[src/rtl/mips_pkg.sv]
// mips_pkg: constants and types shared by the instruction-memory loader and
// the instruction memory.
//   WORD_BYTES        bytes per instruction word (byte address = index*4)
//   MAX_WORDS_DEFAULT program length limit, also the instruction-memory depth
//   loaderState_t     loader FSM states; VRD/VCMP exist only when
//                     INSTR_LOADER_VERIFY_EN is defined
package mips_pkg;

  localparam int WORD_BYTES        = 4;
  localparam int WORD_SHIFT        = $clog2(WORD_BYTES);
  localparam int MAX_WORDS_DEFAULT = 256;

  typedef enum logic [2:0] {
    IDLE,
    LOAD,
    WRITE,
    RELEASE,
    RUN
`ifdef INSTR_LOADER_VERIFY_EN
    , VRD,
    VCMP
`endif
  } loaderState_t;

endpackage

[src/rtl/instr_mem_loader_if.sv]
// instr_mem_loader_if: host word stream plus instruction-memory port.
//   in_valid/in_data/in_last  host -> loader word stream
//   in_ready                  loader -> host, word taken this cycle
//   mem_addr/mem_wdata/mem_we loader -> memory write port
//   mem_re/mem_rdata          readback port (rdata valid the cycle after re)
// Modports: master = loader side, slave = host/memory side.
interface instr_mem_loader_if #(
  parameter int ADDR_W = 32
) ();
  logic              in_valid;
  logic [31:0]       in_data;
  logic              in_last;
  logic              in_ready;
  logic [ADDR_W-1:0] mem_addr;
  logic [31:0]       mem_wdata;
  logic              mem_we;
  logic              mem_re;
  logic [31:0]       mem_rdata;

  modport master (
    input  in_valid, in_data, in_last, mem_rdata,
    output in_ready, mem_addr, mem_wdata, mem_we, mem_re
  );

  modport slave (
    output in_valid, in_data, in_last, mem_rdata,
    input  in_ready, mem_addr, mem_wdata, mem_we, mem_re
  );
endinterface

[src/rtl/instr_mem_loader_counter.sv]
// load_index_counter: word index and written-word count for the loader.
//   clk, rst_n  clock, async active-low reset
//   clr         zero both registers (new load)
//   incIdx      advance index to the next word slot
//   incCnt      count one written word
//   index       current word index
//   wordCount   words written in the current/last load
//   lastIdx     index sits on the final permitted slot (MAX_WORDS-1)
module load_index_counter #(
  parameter int MAX_WORDS = 256,
  parameter int IDX_W     = 8
) (
  input  logic             clk,
  input  logic             rst_n,
  input  logic             clr,
  input  logic             incIdx,
  input  logic             incCnt,
  output logic [IDX_W-1:0] index,
  output logic [IDX_W:0]   wordCount,
  output logic             lastIdx
);

  always_ff @(posedge clk or negedge rst_n) begin
    if (!rst_n) begin
      index     <= '0;
      wordCount <= '0;
    end else if (clr) begin
      index     <= '0;
      wordCount <= '0;
    end else begin
      if (incIdx) index <= index + IDX_W'(1);
      if (incCnt) wordCount <= wordCount + (IDX_W + 1)'(1);
    end
  end

  assign lastIdx = (index == IDX_W'(MAX_WORDS - 1));

endmodule

[src/rtl/instr_mem_loader.sv]
// instr_mem_loader: streams instruction words from a host into consecutive
// instruction-memory words, holding the processor in initialisation until
// the load ends, then releasing the PC and pipeline.
// Optional readback check: define INSTR_LOADER_VERIFY_EN.
//   clk, rst_n    clock, async active-low reset
//   start         pulse: begin (IDLE) or restart (RUN) a load
//   bus           host stream + memory port (instr_mem_loader_if.master)
//   initializing  memory address mux on the loader
//   pc_reset      hold PC at 0
//   done          program loaded, processor running
//   error         sticky readback mismatch (0 without the verify option)
//   word_count    words written in the current/last load
module instr_mem_loader
  import mips_pkg::*;
#(
  parameter int ADDR_W    = 32,
  parameter int MAX_WORDS = MAX_WORDS_DEFAULT,
  parameter int IDX_W     = 8
) (
  input  logic                clk,
  input  logic                rst_n,
  input  logic                start,
  instr_mem_loader_if.master  bus,
  output logic                initializing,
  output logic                pc_reset,
  output logic                done,
  output logic                error,
  output logic [IDX_W:0]      word_count
);

  loaderState_t      state, stateNext;
  logic              clr, incIdx, incCnt;
  logic [IDX_W-1:0]  index;
  logic              lastIdx;
  logic [31:0]       dataQ;
  logic [ADDR_W-1:0] addrQ;
  logic              lastQ;
  logic              accept;
  logic              loadEnd;

  load_index_counter #(
    .MAX_WORDS(MAX_WORDS),
    .IDX_W    (IDX_W)
  ) idxCnt (
    .clk      (clk),
    .rst_n    (rst_n),
    .clr      (clr),
    .incIdx   (incIdx),
    .incCnt   (incCnt),
    .index    (index),
    .wordCount(word_count),
    .lastIdx  (lastIdx)
  );

  assign accept  = (state == LOAD) && bus.in_valid;
  // Either the host flags the end or the last memory slot has been written.
  assign loadEnd = lastQ || lastIdx;

  always_ff @(posedge clk or negedge rst_n) begin
    if (!rst_n) state <= IDLE;
    else        state <= stateNext;
  end

  always_comb begin
    stateNext = state;
    clr       = 1'b0;
    incIdx    = 1'b0;
    incCnt    = 1'b0;
    case (state)
      IDLE: begin
        if (start) begin
          stateNext = LOAD;
          clr       = 1'b1;
        end
      end
      LOAD: begin
        if (bus.in_valid) stateNext = WRITE;
      end
      WRITE: begin
        incCnt = 1'b1;
`ifdef INSTR_LOADER_VERIFY_EN
        stateNext = VRD;
`else
        if (loadEnd) begin
          stateNext = RELEASE;
        end else begin
          stateNext = LOAD;
          incIdx    = 1'b1;
        end
`endif
      end
`ifdef INSTR_LOADER_VERIFY_EN
      VRD: stateNext = VCMP;
      VCMP: begin
        if (loadEnd) begin
          stateNext = RELEASE;
        end else begin
          stateNext = LOAD;
          incIdx    = 1'b1;
        end
      end
`endif
      RELEASE: stateNext = RUN;
      RUN: begin
        if (start) begin
          stateNext = LOAD;
          clr       = 1'b1;
        end
      end
      default: stateNext = IDLE;
    endcase
  end

  // Word, address and end flag are captured at acceptance so the write
  // (and any readback) sees stable values while the host moves on.
  always_ff @(posedge clk or negedge rst_n) begin
    if (!rst_n) begin
      dataQ <= '0;
      addrQ <= '0;
      lastQ <= 1'b0;
    end else if (accept) begin
      dataQ <= bus.in_data;
      addrQ <= ADDR_W'(index) << WORD_SHIFT;
      lastQ <= bus.in_last;
    end
  end

  assign bus.in_ready  = (state == LOAD);
  assign bus.mem_we    = (state == WRITE);
  assign bus.mem_addr  = addrQ;
  assign bus.mem_wdata = dataQ;
  // PC reset is held through RELEASE so the PC captures 0 while the memory
  // already looks at the PC address.
  assign initializing  = !((state == RELEASE) || (state == RUN));
  assign pc_reset      = (state != RUN);
  assign done          = (state == RUN);

`ifdef INSTR_LOADER_VERIFY_EN
  logic errorQ;

  always_ff @(posedge clk or negedge rst_n) begin
    if (!rst_n)                                          errorQ <= 1'b0;
    else if (clr)                                        errorQ <= 1'b0;
    else if ((state == VCMP) && (bus.mem_rdata != dataQ)) errorQ <= 1'b1;
  end

  assign bus.mem_re = (state == VRD);
  assign error      = errorQ;
`else
  logic unusedRdata;
  assign unusedRdata = ^bus.mem_rdata;
  assign bus.mem_re  = 1'b0;
  assign error       = 1'b0;
`endif

endmodule

[src/flat_wrapper.sv]
// flat-port wrapper written by rule: the top's interface ports become plain ports
module instr_mem_loader_flat import mips_pkg::*;
#(
  parameter int ADDR_W    = 32,
  parameter int MAX_WORDS = MAX_WORDS_DEFAULT,
  parameter int IDX_W     = 8
)
  (clk, rst_n, start, initializing, pc_reset, done, error, word_count, bus_in_valid, bus_in_data, bus_in_last, bus_mem_rdata, bus_in_ready, bus_mem_addr, bus_mem_wdata, bus_mem_we, bus_mem_re);
  instr_mem_loader_if #(.ADDR_W(ADDR_W)) bus_i ();
  input  logic clk;
  input  logic rst_n;
  input  logic start;
  output logic initializing;
  output logic pc_reset;
  output logic done;
  output logic error;
  output logic [IDX_W:0] word_count;
  input wire logic [$bits(bus_i.in_valid)-1:0] bus_in_valid;
  input wire logic [$bits(bus_i.in_data)-1:0] bus_in_data;
  input wire logic [$bits(bus_i.in_last)-1:0] bus_in_last;
  input wire logic [$bits(bus_i.mem_rdata)-1:0] bus_mem_rdata;
  output wire logic [$bits(bus_i.in_ready)-1:0] bus_in_ready;
  output wire logic [$bits(bus_i.mem_addr)-1:0] bus_mem_addr;
  output wire logic [$bits(bus_i.mem_wdata)-1:0] bus_mem_wdata;
  output wire logic [$bits(bus_i.mem_we)-1:0] bus_mem_we;
  output wire logic [$bits(bus_i.mem_re)-1:0] bus_mem_re;
  assign bus_i.in_valid = bus_in_valid;
  assign bus_i.in_data = bus_in_data;
  assign bus_i.in_last = bus_in_last;
  assign bus_i.mem_rdata = bus_mem_rdata;
  assign bus_in_ready = bus_i.in_ready;
  assign bus_mem_addr = bus_i.mem_addr;
  assign bus_mem_wdata = bus_i.mem_wdata;
  assign bus_mem_we = bus_i.mem_we;
  assign bus_mem_re = bus_i.mem_re;
  instr_mem_loader #(.ADDR_W(ADDR_W), .MAX_WORDS(MAX_WORDS), .IDX_W(IDX_W)) u_core (.clk(clk), .rst_n(rst_n), .start(start), .bus(bus_i), .initializing(initializing), .pc_reset(pc_reset), .done(done), .error(error), .word_count(word_count));
endmodule
[config.mk]
export PLATFORM = ihp-sg13g2
export DESIGN_NAME = instr_mem_loader_flat
export DESIGN_NICKNAME = d
export VERILOG_FILES = /design/src/rtl/mips_pkg.sv /design/src/rtl/instr_mem_loader_if.sv /design/src/rtl/instr_mem_loader_counter.sv /design/src/rtl/instr_mem_loader.sv /design/src/flat_wrapper.sv
export SDC_FILE = /design/constraint.sdc
export NUM_CORES = 1
export LEC_CHECK = 0
export BUFFER_PORTS_ARGS = -buffer_cell sg13g2_buf_2
export CELL_PAD_IN_SITES_DETAIL_PLACEMENT = 0
export CELL_PAD_IN_SITES_GLOBAL_PLACEMENT = 1
export CORE_ASPECT_RATIO = 1.5
export CORE_MARGIN = 25
export CORE_UTILIZATION = 25
export DETAILED_ROUTE_END_ITERATION = 6
export PLACE_DENSITY = 0.59
export SLEW_MARGIN = 20
export SYNTH_ARGS = -nofsm -noshare
export SYNTH_HDL_FRONTEND = slang
export SYNTH_SLANG_ARGS = --single-unit
[constraint.sdc]
create_clock -name clk -period 0.98 [get_ports clk]
set_input_delay 0.196 -clock clk [delete_from_list [all_inputs] [get_ports clk]]
set_output_delay 0.196 -clock clk [all_outputs]
set_load 0.05 [all_outputs]
==> impl_results.md, run 1 <==
- Run status: finished, violations left
- Failing checks: max-fanout violations, negative setup slack
- Worst-Margin Slew: 240 ps
- Vias: about 2,000
- Placer Congestion: 0.525
- CP most frequent cell: buf_8
- Register area share after synthesis: 60.2%
- Avg Inst Size Synth: 21.8 sq um
- Reg-to-reg endpoint: u_core.bus.mem_wdata[6]$_DFFE_PN0P_
- Core Util, Final: 40.1%
- Placed insts: 354
- Total core area: 19,400 sq um
- Crit-path cells: nand2b_2 > buf_8 > buf_8 > nor2_2 > buf_8
- Crit end category: primary output
- Critical path's slowest cell: dfrbpq_2
- DR WL/cell: 28.4 microns
- Detail Route Antenna Nets: 0
- Total CTS buffers: 17
- Pins over their fanout limit: 1
- Area Overhead vs Synth: 56.8%
- Commonest non-fill, non-tap cell in the layout: buf_2
- Worst Hold Path EP: u_core.idxCnt.index[5]$_DFFE_PN0P_
- Normalized max-slew margin: 90.4%
- Skew-Pair Late Insertion Delay: between 200 and 300 ps
- Initial antenna violation count: 0
- I/O pin total: between 100 and 150
- Metal4 WL post-DR: 26 microns
- Critical path startpoint category: flip-flop
- Most frequent cells in the layout: 91 x buf_2, 54 x dfrbpq_1, 49 x buf_1
- Mapped cell area: 4960 sq um
- CTS tree: done
- Max H-tree Level: 4
- Root Driver: buf_8
- Total Die Area: roughly 37,000 sq um
- Final setup skew: 2.19 ps
- Port buffer count: 90
- FF-to-FF Start: u_core.state[0]$_DFFE_PN0P_
- Pre-CTS setup slack: -68.7 ps
- Post-route cell area: 7790 sq um
- RSZ-0062 raised after global routing: true
- Ant diodes: 0
- Post-route setup slack: -142 ps
- Global routing usage on Metal2: 10.7%
- Post-synthesis cell type count: 27
- FF-to-FF setup slack: -70 ps
- HPWL Detailed: 8970 microns
- Crit path required time: 780 ps
- CP Data Arrival Time: 930 ps
- Placement Cell Area: 6190 sq um
- Critical path class: flip-flop to primary output
- GR Metal4 Demand/Resource: 0%
- Pin count of the biggest net entering global routing: 17
- Via density: 4.91
- Hold depth: 2
- Worst Path Buf+Inv: 3
- Crit path max fanout: 4
- Final cell count without fillers: 409
- GR Layer Usage Metal3: around 6.9%
- Cell count after synthesis: 228
- Top post-synthesis cells by area: dfrbpq_1 60%, mux2_1 16%, buf_1 4.2%
- Fmax: 891 MHz
- CP top delay family: buffers and inverters
- Hold_buf cts: 0
- CTS Sinks: 61
- Final #Nets: about 470
- Max-cap viol count: 0
- Metal3 routed WL: 5240 microns
- Share of cells above drive strength 1: 41.8%
- Fin Hold WS: 68.6 ps
- Worst-path clk slew: 30 ps
- Rows: 45
- TritonRoute pass-1 iters: 4
- Worst VDD drop: between 15,000 and 20,000 uV
- Setup TNS: -3090 ps
- TAP cells: 0
- Iter 0 DRT Violations: 85
- Largest stage delay, worst path: 190 ps
- Die X: 165 microns
- Period utilization: 114%
- Total GRT Usage: under 10%
- Wl on Metal2: 6340 microns
- Synth warn: 1
- First-pass GRT wire length: 16,300 microns
- Pwr Total: 13.0 mW
- Final Max Slew Viols: 0
- Seq cells post-synth: between 60 and 70
- Gr ovfl total: 0
- PD cells: 1660 nW/um^2
- Fin crit period: 1120 ps
- Min-Delay Startpoint: start
- R2r worst-path depth: 8
- Hold Vio Cnt, Final: 0
- Drc violations: 0
- Vias in the first global route: 2,187
- # setup viols final: 54
- Longest Clk Path Bufs: 2
- Yosys top cell by area: dfrbpq_1
- Synth top area share: 60.2%
- Initial core utilization: 25.5%
- Leakage power: roughly 800 nW
- GRT busiest layer: Metal2
- HP Class: primary input to flip-flop
- DRT Wirelength: 11,600 microns
- Die Ht: 223 microns
==> power breakdown <==
part | switching (mW) | total, mW | internal [mW]
logic | 2.42 | 4.60 | 2.19
registers | 0.289 | 4.80 | 4.51
clock network | 0.964 | 3.55 | 2.58
total | 3.67 | 13.0 | 9.28
==> synthesized netlist by cell type (all sizes together) <==
cell type	number
nand2b	3
nand4	5
a221oi	2
o21ai	4
and3	1
or3	2
nand2	7
inv	9
a21oi	7
tielo	1
nand3b	1
and2	2
nor3	6
or2	1
nand3	2
nor4	6
buf	35
dfrbpq	61
mux2	45
nor2	17
xnor2	7
nor2b	4
==> cell families (layout without fill, tap and decap cells) <==
logic type      after synthesis  count (layout)  share of synthesized area, %
compound gates               13              13                          2.60
xor+xnor                      7               7                          2.05
buf+inv                      44             200                          7.71
flops                        61              61                          60.2
mux                          45              45                          16.5
other cells                   1              26                         0.146
simple gates                 57              57                          10.8
==> worst max-delay path by stage <==
stage,startpoint,end,slack (ps),cells after the start
after floorplan,u_core.idxCnt.wordCount[0]$_DFFE_PN0P_,u_core.idxCnt.wordCount[7]$_DFFE_PN0P_,-30,4
final,u_core.state[0]$_DFFE_PN0P_,bus_mem_we,-140,5
after global placement,u_core.state[0]$_DFFE_PN0P_,u_core.bus.mem_wdata[18]$_DFFE_PN0P_,-50,6
after detailed placement,u_core.idxCnt.index[3]$_DFFE_PN0P_,u_core.idxCnt.index[2]$_DFFE_PN0P_,-70,6
after global routing,u_core.state[1]$_DFFE_PN0P_,initializing,-200,5
after CTS,u_core.state[0]$_DFFE_PN0P_,bus_mem_we,-180,5
==> cell type report <==
cell class / instances / area [sq um]
clock buffer: 29 / 836
clock inverter: 3 / 16.3
fill: 1180 / 11600
inverter: 9 / 50.8
multi-input combinational: 122 / 1690
sequential: 61 / 3000
tie: 26 / 189
timing repair buffer: 159 / 2000
==> layer usage <==
metal	part of all wire, %	vias to the layer above
Metal1	-	1137
Metal2	55	866
Metal3	45	6
Metal4	0.22	0
Metal5	0	-
==> sequential cells by signal, summed over array words and instances (netlist names) <==
name and count:
u_core.lastQ 1, u_core.idxCnt.wordCount 9, u_core.idxCnt.index 8, u_core.bus.mem_addr 8, u_core.state 3, u_core.bus.mem_wdata 32
==> timing repair <==
| action | CTS | global route |
|---|---|---|
| resized for setup | 37 | 29 |
| setup endpoints to repair | 41 | 65 |
| hold endpoints to repair | 0 | 0 |
| cloned | 0 | 0 |
| setup buffers | 17 | 8 |
| pin swaps | 18 | 7 |
(Power assumes the default switching activity.)
==> inputs of run 2 (changes only) <==
GPL_TIMING_DRIVEN = 0   (was default)
==> run 2 against run 1 <==
  * The run still ends with max-fanout violations, negative setup slack unresolved
  * Hold slack lost 13 ps
  * Flip-flop and latch count did not move
  * Maximum frequency fell by 5.9%
  * Critical path type unchanged
  * Largest power group is now combinational cells
==> impl_results.md, run 2 (synthesis gave the netlist of run 1 again) <==
- Logic pwr share: between 30% and 40%
- First-pass GRT wire length: 17,500 microns
- Rows: 45
- RSZ-0062 raised after global routing: true
- Max-cap viol count: 0
- Setup TNS: -3430 ps
- Worst Path Buf+Inv: 3
- Via density: 4.88
- Area Overhead vs Synth: 64.5%
- Crit path required time: 780 ps
- Gr ovfl total: 0
- Internal: between 9 and 10 mW
- Pin count of the biggest net entering global routing: 17
- Largest stage delay, worst path: approximately 200 ps
- Worst VDD drop: just over 30,000 uV
- CP most frequent cell: buf_16
- TAP cells: 0
- Critical path startpoint category: flip-flop
- GR Layer Usage Metal3: just under 8%
- Final Max Slew Viols: 0
- Normalized max-slew margin: 89.5%
- Global routing usage on Metal2: roughly 11%
- Period utilization: 122%
- Switch share: 28.3%
- I/O pin total: 149
- Initial core utilization: 25.5%
- DR WL/cell: 28.5 microns
- HPWL Detailed: about 9500 microns
- Leakage power: 786 nW
- CTS Sinks: 61
- Fin crit period: 1190 ps
- Run status: finished, violations left
- GRT busiest layer: Metal2
- Final setup skew: about 14 ps
- Commonest non-fill, non-tap cell in the layout: buf_2
- Detail Route Antenna Nets: 0
- Crit end category: primary output
- CP top delay family: simple AND/OR/NAND/NOR gates
- Drc violations: 0
- Total CTS buffers: 17
- Critical path class: flip-flop to primary output
- Pins over their fanout limit: 1
- Final #Nets: between 400 and 500
- Root Driver: buf_8
- Critical path's slowest cell: dfrbpq_2
- Pwr Total: around 13 mW
- CP Data Arrival Time: 1000 ps
- Reg-to-reg endpoint: u_core.bus.mem_addr[5]$_DFFE_PN0P_
- WP depth: 5
- TritonRoute pass-1 iters: 3
- Vias: 2,141
- Hold Vio Cnt, Final: 0
- Placer Congestion: 0.526
- Crit path to: initializing
- Max H-tree Level: 4
- Hold_buf cts: 0
- Ant diodes: 0
- Worst-path clk slew: 30 ps
- Register share of total power: 36.1%
- Initial antenna violation count: 0
- CTS tree: done
- NetSw: 3.77 mW
- Total Die Area: 36,700 sq um
- DRT Wirelength: approximately 13,000 microns
- Fmax: 839 MHz
- Worst-Margin Slew: roughly 260 ps
- # setup viols final: 47
- Max reg flops: 32
- Critical path launch point: u_core.state[2]$_DFFE_PN0P_
- Die Ht: 223 microns
- Longest Clk Path Bufs: 2
- R2r worst-path depth: 8
- Share of cells above drive strength 1: a little over two fifths
- Iter 0 DRT Violations: 55
- Total GRT Usage: 4.63%
- HP Class: primary input to flip-flop
- FF-to-FF Start: u_core.state[0]$_DFFE_PN0P_
- Total core area: 19,400 sq um
- Most frequent cells in the layout: 91 x buf_2, 77 x buf_1, 50 x dfrbpq_1
- GR Metal4 Demand/Resource: 0%
- Vias in the first global route: 2,358
- Port buffer count: 90
- Post-route setup slack: -212 ps
- Failing checks: max-fanout violations, negative setup slack
- FF-to-FF setup slack: -90 ps
- Die X: 165 microns
- Crit path max fanout: 2
- Crit-path cells: buf_16 > buf_16 > nand3b_1 > and2_2 > buf_8
- Clock network power share: 26.7%
- PD cells: 1630 nW/um^2
- Skew-Pair Late Insertion Delay: ~300 ps
## run 2: changes by cell type in the layout (fill, tap and decap cells not counted), sizes merged
cell	delta
buf	+30
## run 2: worst min path at each step
stage,from,slack (ps),depth (start not counted),to
final,start,60,2,u_core.state[2]$_DFFE_PN0P_
after detailed placement,u_core.bus.mem_wdata[29]$_DFFE_PN0P_,310,1,u_core.bus.mem_wdata[29]$_DFFE_PN0P_
after floorplan,start,280,1,u_core.idxCnt.index[5]$_DFFE_PN0P_
after CTS,start,50,2,u_core.idxCnt.index[5]$_DFFE_PN0P_
after global placement,u_core.bus.mem_wdata[0]$_DFFE_PN0P_,310,1,u_core.bus.mem_wdata[0]$_DFFE_PN0P_
after global routing,start,10,2,u_core.state[2]$_DFFE_PN0P_
## run 2: what timing repair did
action	in CTS	in global routing
resized for setup	44	57
pin swaps	11	28
setup buffers	25	30
endpoints found under the hold margin	0	0
endpoints found under the setup margin	64	64
## run 2: routing by layer
layer | share of wire [%] | wire, microns
Metal2 | 54 | 6740
Metal3 | 46 | 5760
Metal4 | 0 | 0
Metal5 | 0 | 0
## run 2: cell type report
cell class / count / area [sq um]
Buffer: 31 / 363
Sequential cell: 61 / 3010
Tie cell: 26 / 189
Timing Repair Buffer: 158 / 1990
Clock inverter: 3 / 16.3
Inverter: 9 / 50.8
Fill cell: 1152 / 11300
Clock buffer: 29 / 836
Multi-Input combinational cell: 122 / 1710
## run 2: metrics by stage
stage                     cells  area [sq um]  setup slack, ps  util, %  hold slack [ps]
final                       439          8170             -212     42.0             55.9
after global placement      343          6030             -282     31.0              308
after CTS                   418          7500             -284     38.6             53.9
after global routing        439          8170             -290     42.0             12.5
after floorplan             253          5210            -30.9        -              277
after detailed placement    361          6160             -378     31.7              309
## run 2: worst reg2reg max path: cells and delay by family, from the launching register on
family	cells	stage delay [ps]
buf+inv	4	300
flops	1	200
mux	1	170
simple gates	3	270
## run 2: power by group through the flow
stage / Combinational, mW / Clock [mW] / Sequential (mW)
global placement: 3.59 / 0 / 4.81
CTS: 4.19 / 3.61 / 4.82
floorplan: 1.44 / 0 / 5.94
detailed placement: 3.64 / 0 / 4.83
global route: 5.19 / 3.77 / 4.89
finish: 4.96 / 3.55 / 4.80
